==> src/rtl/bit_vault_rf.sv <==
// Register file with one write port, two registered read ports and a self-zeroing sweep.
// Define BIT_VAULT_RF_BYPASS_EN to forward same-cycle write data to a matching read.
module bit_vault_rf #(
  parameter int DATA_W = 8,
  parameter int ADDR_W = 4
) (
  input  logic              clk,
  input  logic              rst,
  input  logic              clear,
  output logic              busy,
  input  logic              write_enable,
  input  logic [ADDR_W-1:0] waddr,
  input  logic [DATA_W-1:0] data_in,
  input  logic              re_a,
  input  logic [ADDR_W-1:0] raddr_a,
  output logic [DATA_W-1:0] data_out_a,
  output logic              rvalid_a,
  input  logic              re_b,
  input  logic [ADDR_W-1:0] raddr_b,
  output logic [DATA_W-1:0] data_out_b,
  output logic              rvalid_b
);

  localparam int DEPTH = 2 ** ADDR_W;
  localparam logic IDLE  = 1'b0;
  localparam logic SWEEP = 1'b1;

  logic              state_r;
  logic [ADDR_W-1:0] ptr_r;
  logic [DATA_W-1:0] mem_r [DEPTH];
  logic [DATA_W-1:0] data_a_r;
  logic [DATA_W-1:0] data_b_r;
  logic              valid_a_r;
  logic              valid_b_r;
  logic              idle_s;
  logic              last_s;
  logic [DATA_W-1:0] rd_a_s;
  logic [DATA_W-1:0] rd_b_s;

  assign idle_s     = (state_r == IDLE);
  assign last_s     = (ptr_r == {ADDR_W{1'b1}});
  assign busy       = (state_r == SWEEP);
  assign data_out_a = data_a_r;
  assign data_out_b = data_b_r;
  assign rvalid_a   = valid_a_r;
  assign rvalid_b   = valid_b_r;

  // Read data selection, optionally forwarding the write of the same cycle
  always_comb begin
    rd_a_s = mem_r[raddr_a];
    rd_b_s = mem_r[raddr_b];
`ifdef BIT_VAULT_RF_BYPASS_EN
    if (write_enable && (waddr == raddr_a)) begin
      rd_a_s = data_in;
    end else begin
      rd_a_s = mem_r[raddr_a];
    end
    if (write_enable && (waddr == raddr_b)) begin
      rd_b_s = data_in;
    end else begin
      rd_b_s = mem_r[raddr_b];
    end
`endif
  end

  // Sweep FSM: reset lands in SWEEP so the array is zeroed before first use
  always_ff @(posedge clk or posedge rst) begin
    if (rst) begin
      state_r <= SWEEP;
      ptr_r   <= '0;
    end else begin
      case (state_r)
        IDLE: begin
          if (clear) begin
            state_r <= SWEEP;
            ptr_r   <= '0;
          end
        end
        SWEEP: begin
          ptr_r <= ptr_r + ADDR_W'(1);
          if (last_s) begin
            state_r <= IDLE;
          end
        end
        default: begin
          state_r <= SWEEP;
          ptr_r   <= '0;
        end
      endcase
    end
  end

  // Storage array: sweep zeroing owns the write port while busy
  always_ff @(posedge clk) begin
    if (state_r == SWEEP) begin
      mem_r[ptr_r] <= '0;
    end else if (write_enable) begin
      mem_r[waddr] <= data_in;
    end
  end

  // Registered read ports; data holds when no read is accepted
  always_ff @(posedge clk or posedge rst) begin
    if (rst) begin
      data_a_r  <= '0;
      data_b_r  <= '0;
      valid_a_r <= 1'b0;
      valid_b_r <= 1'b0;
    end else begin
      valid_a_r <= re_a & idle_s;
      valid_b_r <= re_b & idle_s;
      if (re_a && idle_s) begin
        data_a_r <= rd_a_s;
      end
      if (re_b && idle_s) begin
        data_b_r <= rd_b_s;
      end
    end
  end

endmodule

==> config.mk <==
export PLATFORM = ihp-sg13g2
export DESIGN_NAME = bit_vault_rf
export DESIGN_NICKNAME = d
export VERILOG_FILES = /design/src/rtl/bit_vault_rf.sv
export SDC_FILE = /design/constraint.sdc
export NUM_CORES = 1
export LEC_CHECK = 0
export BUFFER_PORTS_ARGS = -buffer_cell sg13g2_buf_2
export CAP_MARGIN = 10
export CORE_UTILIZATION = 29
export CTS_CLUSTER_SIZE = 6
export DETAILED_ROUTE_END_ITERATION = 7
export GPL_ROUTABILITY_DRIVEN = 0
export GPL_TIMING_DRIVEN = 0
export PLACE_DENSITY_LB_ADDON = 0.12
export SLEW_MARGIN = 15
export SYNTH_ARGS = -nofsm -noshare
export SYNTH_HDL_FRONTEND = slang
export SYNTH_SLANG_ARGS = --single-unit
==> constraint.sdc <==
create_clock -name clk -period 2.15 [get_ports clk]
set_clock_uncertainty 0.1 [all_clocks]
set_input_delay 0.215 -clock clk [delete_from_list [all_inputs] [get_ports clk]]
set_output_delay 0.215 -clock clk [all_outputs]
set_load 0.02 [all_outputs]
== Yosys cells after proc, flatten, opt, wreduce, memory -nomap -nowiden ==
Memories as Yosys holds them, arrays and structs flattened. A register that Yosys moved wholly into a read port is not among the register bits.
Index checks and enable logic that the tools add are counted.
Storage, ports and cells
  register bits after elaboration: 7
  bits in writable memories: 128
  output and inout bits: 19
  memories kept: 1
Operators by class
  $add $sub $neg: 1
  equality and inequality tests: 2
  mux-type cells: 13
  bitwise gates (word level): 3
  reductions and logical operators: 3
Memories
  mem_r: depth 16, width 8, rd ports 2, clocked after memory_dff 2, write ports 1, line 30  | logic [DATA_W-1:0] mem_r [DEPTH];
Operators with widths (count)
  two-way mux 1 bit: 8
  two-way mux 4 bit: 2
  two-way mux 8 bit: 1
  one-hot mux 4 bit (2 select lines): 1
  OR reduction 8 bit: 1
  adder 4 x 1 -> 4 bit, second input constant: 1
  equality test 4 bit, second input constant: 1
  AND 1 bit: 2
  logical AND 1 bit: 2
  inequality test 2 bit, second input constant: 1
  one-hot mux 1 bit (2 select lines): 1
  inverter 1 bit: 1

== Logic depth before layout (Yosys ltp) ==
Gate-level depths: netlist (run 1).
  word-level depth: 5
  gate-level depth with buffers: 7
  gate-level depth less buffers: 5

== Worst setup path after synthesis (run 1) ==
Ideal clock, no wire load.
  path type: flip-flop to flip-flop
  from: register state_r (netlist: busy)
  to: memory mem_r[0][1]
  data arrival time: 1028 ps
  data required time: 1927 ps
  setup slack: 899 ps
  stages on the path, launching flop included: 8
  path buffers: 3
  path through: dfrbpq_1 > and2_1 > buf_4 > buf_8 > mux2_2 > nor2_1 > buf_8 > mux2_2
On the way
  longest elaborated chain between the ends: 4
RTL lines
  start, declared: line 28  | logic state_r;
  start signal, assigned: line 69  | state_r <= SWEEP;
  start signal, assigned: line 75  | state_r <= SWEEP;
  start signal, assigned: line 82  | state_r <= IDLE;
  two-way mux 1 bit: line 95  | if (state_r == SWEEP) begin
  two-way mux 1 bit (not written as such): line 98  | mem_r[waddr] <= data_in;
  OR reduction 8 bit (no line)
  two-way mux 8 bit (no line) (tied with other cells)
  end, declared: line 30
Several ways; a longest one is shown, not always the timed one.

== Final worst setup path (run 1) ==
  from: register state_r (netlist: busy)
  to: memory mem_r[2][3]
Same word-level chain as after synthesis.

==> results of run 1 <==
## worst max-delay path: stages, from the launching register on
cell,delay (ns)
dfrbpq_1,0.23
and2_1,0.12
buf_4,0.10
buf_8,0.08
buf_1,0.21
and2_1,0.14
buf_2,0.14
buf_2,0.15
buf_1,0.23
mux2_2,0.17
## placed cells by master, fill, tap and decap left out, types with 2 or more instances in the layout
| cell type | n |
|---|---|
| buf_8 | 45 |
| mux2_1 | 154 |
| nor3_1 | 2 |
| nand3b_1 | 2 |
| a22oi_1 | 15 |
| buf_16 | 16 |
| a21oi_1 | 2 |
| mux4_1 | 56 |
| buf_2 | 68 |
| nand2_1 | 23 |
| dfrbpq_1 | 151 |
| nor2_1 | 26 |
| mux2_2 | 24 |
| inv_1 | 19 |
| nor2b_1 | 6 |
| buf_1 | 37 |
| o21ai_1 | 13 |
| buf_4 | 17 |
| and2_1 | 13 |
| nand2b_1 | 11 |
| tiehi | 128 |
| or2_1 | 2 |
| a221oi_1 | 5 |
## power breakdown
part	internal (mW)	switching [mW]	total (mW)
sequential	4.67	0.295	4.96
clock	2.22	0.990	3.21
combinational	1.24	0.917	2.16
total	8.12	2.20	10.3
## Yosys cell counts (4+ instances only)
| cell type | count | share of area, % |
|---|---|---|
| mux2_1 | 154 | 19 |
| dfrbpq_1 | 151 | 50 |
| mux4_1 | 56 | 14 |
| buf_2 | 31 | 1.9 |
| nor2_1 | 26 | 1.3 |
| mux2_2 | 24 | 3.2 |
| nand2_1 | 23 | 1.1 |
| buf_4 | 17 | 1.7 |
| a22oi_1 | 15 | 1.1 |
| and2_1 | 13 | 0.79 |
| o21ai_1 | 13 | 0.79 |
| buf_8 | 12 | 1.9 |
| nand2b_1 | 11 | 0.67 |
| inv_1 | 10 | 0.37 |
| nor2b_1 | 6 | 0.37 |
| a221oi_1 | 5 | 0.49 |
| buf_1 | 4 | 0.20 |
## metrics by stage
| step | instances | setup slack, ns | instance area [µm²] | total power [mW] | utilization, % |
|---|---|---|---|---|---|
| floorplan | 715 | 0.899 | 15800 | 6.52 | - |
| global placement | 752 | 0.707 | 16100 | 7.12 | 32.0 |
| detailed placement | 785 | 0.00281 | 16400 | 7.18 | 32.4 |
| CTS | 844 | 0.294 | 17900 | 10.4 | 35.6 |
| global route | 844 | 0.158 | 17900 | 10.7 | 35.6 |
| finish | 844 | 0.351 | 17900 | 10.3 | 35.6 |
## logic make-up (layout without fill, tap and decap cells)
| group | Yosys count | count (layout) | synth area share, % |
|---|---|---|---|
| AOI/OAI and AO/OA | 36 | 36 | 2.58 |
| and+or+nand+nor | 89 | 89 | 4.94 |
| muxes | 234 | 234 | 36.4 |
| xor gates and xnor gates | 2 | 2 | 0.195 |
| buffers and inverters | 75 | 204 | 6.07 |
| DFF | 151 | 151 | 49.8 |
| other | 1 | 128 | 0.0488 |
## state kept, by name (all words and copies together), names as in the netlist
signal	cells
rvalid_b	1
busy	1
mem_r	128
data_out_a	8
data_out_b	8
ptr_r	4
rvalid_a	1
## path summary, 6_finish.rpt
| kind | startpoint | end | slack, ns |
|---|---|---|---|
| worst max-delay path | busy | mem_r[2][3] | 0.35 |
| worst min-delay path | raddr_a[3] | data_out_a[1] | 0.06 |
| worst max register to register | busy | mem_r[2][3] | 0.35 |
| worst min register to register | data_out_a[0] | data_out_a[0] | 0.21 |
| max in group asynchronous | rst | data_out_a[1] | 1.41 |
| min in group asynchronous | rst | rvalid_a | 0.20 |
## layer usage
layer / GRT usage [%] / up-vias / wire, µm
Metal5: 0 / - / 0
Metal4: 0 / 0 / 373
Metal3: 11.6 / 41 / 16300
Metal2: 17.0 / 2513 / 19000
Metal1: - / 2712 / -
## layout make-up
class | instances | area (µm²) | area share [%]
repair buffers | 71 | 591 | 3.30
clock inverters | 9 | 49.0 | 0.273
plain buffers | 64 | 840 | 4.69
clock buffers | 49 | 1500 | 8.39
tie cells | 128 | 929 | 5.18
flip-flops and latches | 151 | 7400 | 41.3
inverters | 11 | 61.7 | 0.344
multi-input cells | 361 | 6560 | 36.6
==> metrics.csv, run 1 <==
stage,metric,value,unit
clock_network,clkSinkCount,151,
synthesis,ys_seq_area_share,49.8,%
setup_path,worstSetupPathType,reg2reg,
grt,overflow,0,
placed_design,io_buffers,37,
final_layout,area_growth,20.6,%
clock_network,htreeDepth,5,
min_path,holdCritPathClass,in2reg,
floorplan,die_y,261,µm
drt,totalWireLength,35700,µm
clock_network,cts_tree,built,
timing,drv_fanout,1,
setup_path,critPathArrivalTime,1.95,ns
drt,routed-via-count,5266,
pwr,powerDensity,576,mW/mm²
clock_network,hold_buffers,1,
drt,drtAntennaViolNets,0,
timing,fin_crit,1.80,ns
synthesis,ys_warn_count,1,
timing,finalHoldViolCount,0,
outcome,violations,max-fanout violations,
setup_path,rr_worst_depth,9,
timing,hold_ws,0.0605,ns
floorplan,start_util,29.5,%
setup_path,endpoint_kind,flip-flop,
floorplan,dieArea,0.0683,mm²
final_layout,fillers,3113,
final_layout,antenna_cells,0,
clock_network,cts_setup_buffers,0,
timing,min_period_over_period,83.7,%
placed_design,hpwl,27000,µm
timing,timing.slew.headroom,77.5,%
outcome,status,"complete, but fails checks",
grt,antenna_found_initial,1,
setup_path,start_kind,flip-flop,
flow_run,cap_violations,0,
synthesis,ys_seq_elements,151,
synthesis,ys.flop_type,dfrbpq_1,
timing,slew_violations,0,
synthesis,syn_area,0.0149,mm²
pwr,leakagePower,2150,nW
min_path,whs_path_depth,3,
timing,max_freq,0.556,GHz
drt,first_iter_violations,252,
floorplan,num_rows,59,
pwr,peakVddDrop,4.46,mV
timing,rsz0062_at_grt,false,
setup_path,critPathRequiredTime,2.30,ns
synthesis,syn_inst,588,
timing,tns,0,ns
timing,worst_pin_slew,0.565,ns
clock_network,cts_root_buf,buf_8,
final_layout,fin_nets,863,
clock_network,cts_buffer_depth,3,
clock_network,clk_latency,0.37,ns
floorplan,core,0.0504,mm²
synthesis,yosys.cell_types.count,30,
floorplan,tapCellCount,0,
floorplan,num_io_pins,45,
final_layout,drive_above_1_share,20.5,%
drt,firstDrtPassIters,4,
drt,drc,0,
drt,wire_per_inst,42.3,µm
floorplan,die_width,261,µm
clock_network,numCtsBuffers,49,
grt,grt_pass1_vias,5887,
synthesis,avgSynthCellArea,25.3,µm²
clock_network,clkSlewWorstSetupHoldPaths,0.03,ns
grt,grt_pass1_wl,51000,µm
setup_path,worst-path-max-fanout,8,
drt,routed_via_density,6.24,
timing,finalSetupViolCount,0,
grt,grt.total_usage,7.00,%
clock_network,cts_resized,0,
grt,grt_start_max_net_pins,17,
(Power assumes the default switching activity.)
==> run 2: changes to the inputs <==
==> constraint.sdc (replaced) <==
create_clock -name clk -period 1.5 [get_ports clk]
set_clock_uncertainty 0.1 [all_clocks]
set_input_delay 0.15 -clock clk [delete_from_list [all_inputs] [get_ports clk]]
set_output_delay 0.15 -clock clk [all_outputs]
set_load 0.02 [all_outputs]
==> metrics.csv, run 2 (synthesized netlist as in run 1, its figures left out) <==
stage,metric,value,unit
outcome,status,"complete, but fails checks",
outcome,violations,max-fanout violations,
setup_path,critPathCapture,mem_r[5][0],
pwr,leakagePower,2140,nW
final_layout,largest_reg_flops,128,
grt,antenna_found_initial,0,
drt,drtAntennaViolNets,0,
setup_path,rr_worst_depth,8,
setup_path,critPathTopFamily,buffers and inverters,
timing,drv_fanout,1,
floorplan,tapCellCount,0,
grt,overflow,0,
final_layout,drive_above_1_share,23.3,%
final_layout,antenna_cells,0,
setup_path,worst-path-max-fanout,8,
timing,hold_ws,0.0209,ns
setup_path,critPathBufInv,4,
grt,grt_pass1_vias,5907,
placed_design,io_buffers,37,
timing,fin_crit,1.41,ns
floorplan,dieArea,0.0683,mm²
final_layout,final_common_cell,mux2_1,
timing,finalHoldViolCount,0,
setup_path,worstSetupPathType,reg2reg,
setup_path,rrSetupSlack,0.09,ns
timing,timing.slew.headroom,77.3,%
flow_run,cap_violations,0,
clock_network,clkSlewWorstSetupHoldPaths,0.03,ns
drt,wire_per_inst,42.2,µm
min_path,holdCritPathClass,in2reg,
setup_path,startpoint,busy,
drt,drc,0,
setup_path,r2r_end,mem_r[5][0],
pwr,powerDensity,821,mW/mm²
setup_path,timing.rr.start,busy,
setup_path,critPathArrivalTime,1.56,ns
floorplan,num_io_pins,45,
final_layout,fin_util,36.0,%
floorplan,die_width,261,µm
pwr,peakVddDrop,13.2,mV
drt,routed-via-count,5275,
timing,max_freq,0.711,GHz
setup_path,endpoint_kind,flip-flop,
grt,grt.total_usage,7.01,%
final_layout,fin_nets,868,
drt,totalWireLength,35800,µm
timing,rsz0062_at_grt,false,
floorplan,core,0.0504,mm²
clock_network,htreeDepth,5,
setup_path,crit_slowest_cell,dfrbpq_2,
floorplan,start_util,29.5,%
setup_path,max_stage_delay,0.21,ns
clock_network,numCtsBuffers,49,
clock_network,clkSinkCount,151,
pwr,totalPowerFinal,14.9,mW
floorplan,die_y,261,µm
clock_network,cts_buffer_depth,3,
drt,routed_via_density,6.21,
setup_path,critical_path_cell_count,8,
clock_network,cts_tree,built,
clock_network,clk_latency,0.37,ns
drt,first_iter_violations,265,
grt,grt_start_max_net_pins,17,
timing,worst_pin_slew,0.568,ns
final_layout,largest-register,mem_r,
min_path,hp-start,re_a,
final_layout,final_cell_mix,"mux2_1 (154), dfrbpq_1 (150), tiehi (128)",
setup_path,path_cells,and2_1 > buf_4 > buf_8 > buf_8 > mux2_2 > nor2_1 > buf_8 > mux2_1,
timing,slew_violations,0,
setup_path,start_kind,flip-flop,
timing,tns,0,ns
setup_path,critPathRequiredTime,1.65,ns
drt,firstDrtPassIters,4,
floorplan,num_rows,59,
timing,min_period_over_period,93.7,%
grt,grt_pass1_wl,51000,µm
clock_network,cts_root_buf,buf_8,
setup_path,crit_path_frequent_cell,buf_8,
timing,finalSetupViolCount,0,
final_layout,area_growth,22.0,%
placed_design,hpwl,27000,µm
[run 2: cell count changes in the layout (fill, tap and decap cells not counted), sizes merged]
cell and delta:
buf +4, dlygate4sd3 +1
[run 2: how the worst min path moves through the flow]
stage / endpoint / slack (ns) / cells after the start
2_1_floorplan: ptr_r[2] / 0.18 / 2
3_3_place_gp: data_out_a[6] / 0.20 / 2
3_5_place_dp: data_out_a[0] / 0.21 / 2
4_1_cts: data_out_a[0] / 0.02 / 4
5_1_grt: mem_r[5][3] / 0.03 / 4
6_report: data_out_a[0] / 0.02 / 4
[run 2: where the power goes]
group | switching, mW | total, mW | internal (mW)
Sequential | 0.426 | 7.11 | 6.69
Combinational | 1.34 | 3.17 | 1.84
Clock | 1.42 | 4.60 | 3.18
Total | 3.19 | 14.9 | 11.7
[run 2: stage by stage]
stage	instance area, µm²	setup WS (ns)	cells
3_3_place_gp	16100	0.0963	752
5_1_grt	18100	0.00114	849
6_report	18100	0.0943	849
2_1_floorplan	15800	0.249	715
4_1_cts	18000	0.000332	846
3_5_place_dp	16400	-0.582	785
[run 2: metal layers]
layer   wire length, µm  share of wire [%]  GRT usage (%)
Metal5                0                  0              0
Metal4              455                1.3              0
Metal3            16400                 46           11.6
Metal2            19000                 53           17.0
[run 2: final cells by class]
class	instances	area, µm²
Inverter	11	61.7
Timing Repair Buffer	77	748
Clock buffer	49	1500
Buffer	63	865
Multi-Input combinational cell	361	6580
Fill cell	3104	32300
Tie cell	128	929
Clock inverter	9	49.0
Sequential cell	151	7400
[run 2: what timing repair did]
| action | in CTS | in global routing |
|---|---|---|
| hold endpoints to repair | 12 | 0 |
| hold buffers | 2 | 0 |
| pin swaps | 1 | 4 |
| cloned | 0 | 0 |
| setup buffers | 1 | 4 |
| endpoints found under the setup margin | 113 | 131 |
| gates resized for setup | 22 | 13 |
[run 2: tightest hold or removal path, stage by stage]
cell      delay, ns
buf_2          0.06
nand2_1        0.03
buf_2          0.12
a221oi_1       0.09
==> run 3: changes to the inputs <==
--- a/config.mk
+++ b/config.mk
@@ -5,6 +5,7 @@
 export SDC_FILE = /design/constraint.sdc
 export NUM_CORES = 1
 export LEC_CHECK = 0
+export ABC_AREA = 0
 export BUFFER_PORTS_ARGS = -buffer_cell sg13g2_buf_2
 export CAP_MARGIN = 10
 export CORE_UTILIZATION = 29
@@ -13,7 +14,6 @@
 export GPL_ROUTABILITY_DRIVEN = 0
 export GPL_TIMING_DRIVEN = 0
 export PLACE_DENSITY_LB_ADDON = 0.12
-export SLEW_MARGIN = 15
 export SYNTH_ARGS = -nofsm -noshare
 export SYNTH_HDL_FRONTEND = slang
 export SYNTH_SLANG_ARGS = --single-unit
==> constraint.sdc (replaced) <==
create_clock -name clk -period 1.8 [get_ports clk]
set_clock_uncertainty 0.1 [all_clocks]
set_input_delay 0.18 -clock clk [delete_from_list [all_inputs] [get_ports clk]]
set_output_delay 0.18 -clock clk [all_outputs]
set_load 0.02 [all_outputs]
==> metrics.csv, run 3 (synthesized netlist as in run 1, its figures left out) <==
stage,metric,value,unit
pwr,power_frac_seq,48.0,%
pwr,power_frac_comb,20.9,%
setup_path,rr_worst_depth,9,
pwr,switching_share,21.4,%
clock_network,cts_root_buf,buf_8,
grt,grt.total_usage,7.00,%
floorplan,num_rows,59,
min_path,whs_path_depth,4,
placed_design,io_buffers,37,
clock_network,numCtsBuffers,49,
placed_design,hpwl,27000,µm
setup_path,path_cells,buf_4 > buf_1 > buf_2 > buf_1 > buf_2 > buf_1 > o21ai_1 > a221oi_1,
clock_network,clkSinkCount,151,
timing,timing.slew.headroom,77.6,%
timing,finalHoldViolCount,0,
timing,drv_fanout,1,
floorplan,num_io_pins,45,
floorplan,dieArea,0.0683,mm²
final_layout,final_common_cell,mux2_1,
timing,min_period_over_period,92.0,%
min_path,holdCritPathClass,in2reg,
setup_path,critPathBufInv,6,
setup_path,max_stage_delay,0.34,ns
setup_path,startpoint,raddr_a[1],
setup_path,worst-path-max-fanout,8,
pwr,leakagePower,2150,nW
setup_path,worstSetupPathType,in2reg,
pwr,totalPowerFinal,12.4,mW
pwr,p_int,9.71,mW
final_layout,drive_above_1_share,20.9,%
grt,grt_pass1_wl,51000,µm
timing,max_freq,0.604,GHz
setup_path,r2r_end,data_out_a[7],
clock_network,cts_buffer_depth,3,
pwr,peakVddDrop,5.33,mV
drt,drtAntennaViolNets,0,
floorplan,start_util,29.5,%
clock_network,htreeDepth,5,
placed_design,placed_area,0.0164,mm²
clock_network,clkSlewWorstSetupHoldPaths,0.03,ns
final_layout,area_growth,20.8,%
placed_design,preCtsSetupSlack,-0.312,ns
timing,timing.final.ws_setup,0.144,ns
floorplan,die_y,261,µm
final_layout,final_cell_mix,"mux2_1 (154), dfrbpq_1 (151), tiehi (128)",
flow_run,cap_violations,0,
final_layout,largest-register,mem_r,
final_layout,antenna_cells,0,
placed_design,post-place-cells,785,
drt,routed-via-count,5265,
clock_network,clk_latency,0.37,ns
grt,antenna_found_initial,1,
setup_path,critPathTopFamily,buffers and inverters,
min_path,hp-start,re_a,
outcome,violations,max-fanout violations,
pwr,powerDensity,688,mW/mm²
setup_path,rrSetupSlack,0.16,ns
setup_path,critPathRequiredTime,1.92,ns
setup_path,start_kind,primary input,
timing,finalSetupViolCount,0,
outcome,status,"complete, but fails checks",
final_layout,fillers,3110,
pwr,clkPwrFrac,31.1,%
final_layout,fin_util,35.6,%
drt,first_iter_violations,276,
grt,grt_start_max_net_pins,17,
final_layout,stdcell_count,845,
setup_path,timing.rr.start,busy,
floorplan,tapCellCount,0,
timing,fin_crit,1.66,ns
drt,drc,0,
floorplan,die_width,261,µm
timing,worst_pin_slew,0.562,ns
grt,grt_pass1_vias,5886,
floorplan,core,0.0504,mm²
final_layout,design_area,0.0180,mm²
clock_network,cts_tree,built,
pwr,switchingPower,2.65,mW
drt,firstDrtPassIters,4,
setup_path,critPathArrivalTime,1.78,ns
final_layout,largest_reg_flops,128,
drt,totalWireLength,35800,µm
drt,routed_via_density,6.23,
drt,wire_per_inst,42.3,µm
setup_path,crit_path_frequent_cell,buf_1,
setup_path,crit_slowest_cell,buf_1,
timing,rsz0062_at_grt,false,
setup_path,endpoint_kind,flip-flop,
grt,overflow,0,
timing,slew_violations,0,
min_path,hold_end,data_out_a[0],
final_layout,fin_nets,864,
==> run 3: stage by stage <==
step,setup TNS (ns),hold slack (ns)
2_1_floorplan,0,0.205
3_3_place_gp,0,0.199
3_5_place_dp,-2.14,0.207
4_1_cts,0,0.0467
5_1_grt,0,0.0635
6_report,0,0.0640
==> run 3: power groups by stage <==
stage                     logic, mW  registers, mW  clock network (mW)
final                          2.59           5.93                3.84
after global routing           2.79           6.00                4.04
after global placement         2.54           5.95                   0
after floorplan                1.90           5.89                   0
after detailed placement       2.60           5.97                   0
after CTS                      2.62           5.94                3.87
==> run 3: layer usage <==
| metal | vias up | GRT usage, % | wire length, µm |
|---|---|---|---|
| Metal5 | - | 0 | 0 |
| Metal4 | 0 | 0 | 209 |
| Metal3 | 33 | 11.5 | 16400 |
| Metal2 | 2518 | 17.0 | 19200 |
| Metal1 | 2714 | - | - |
==> run 3: worst max-delay path by stage <==
stage,endpoint,cells after the start
2_1_floorplan,mem_r[0][1],7
3_3_place_gp,data_out_b[5],6
3_5_place_dp,data_out_a[6],8
4_1_cts,mem_r[0][1],9
5_1_grt,data_out_a[6],9
6_report,data_out_a[7],8
==> run 3: what timing repair did <==
action,in CTS,in global routing
gates resized for setup,1,3
hold endpoints to repair,5,0
setup buffers,0,0
pin swaps,0,0
hold buffers,2,0
setup endpoints to repair,17,23
==> run 3: worst min-delay path, cell delays in order <==
cell and delay, ns:
buf_2 0.06, nand2_1 0.03, buf_2 0.13, a221oi_1 0.10
==> run 3: layout make-up <==
type,instances,area [µm²],area share [%]
Clock inverter,9,49.0,0.273
Tie cell,128,929,5.17
Sequential cell,151,7400,41.2
Timing Repair Buffer,72,615,3.43
Multi-Input combinational cell,361,6560,36.5
Clock buffer,49,1500,8.38
Buffer,64,840,4.68
Inverter,11,61.7,0.344
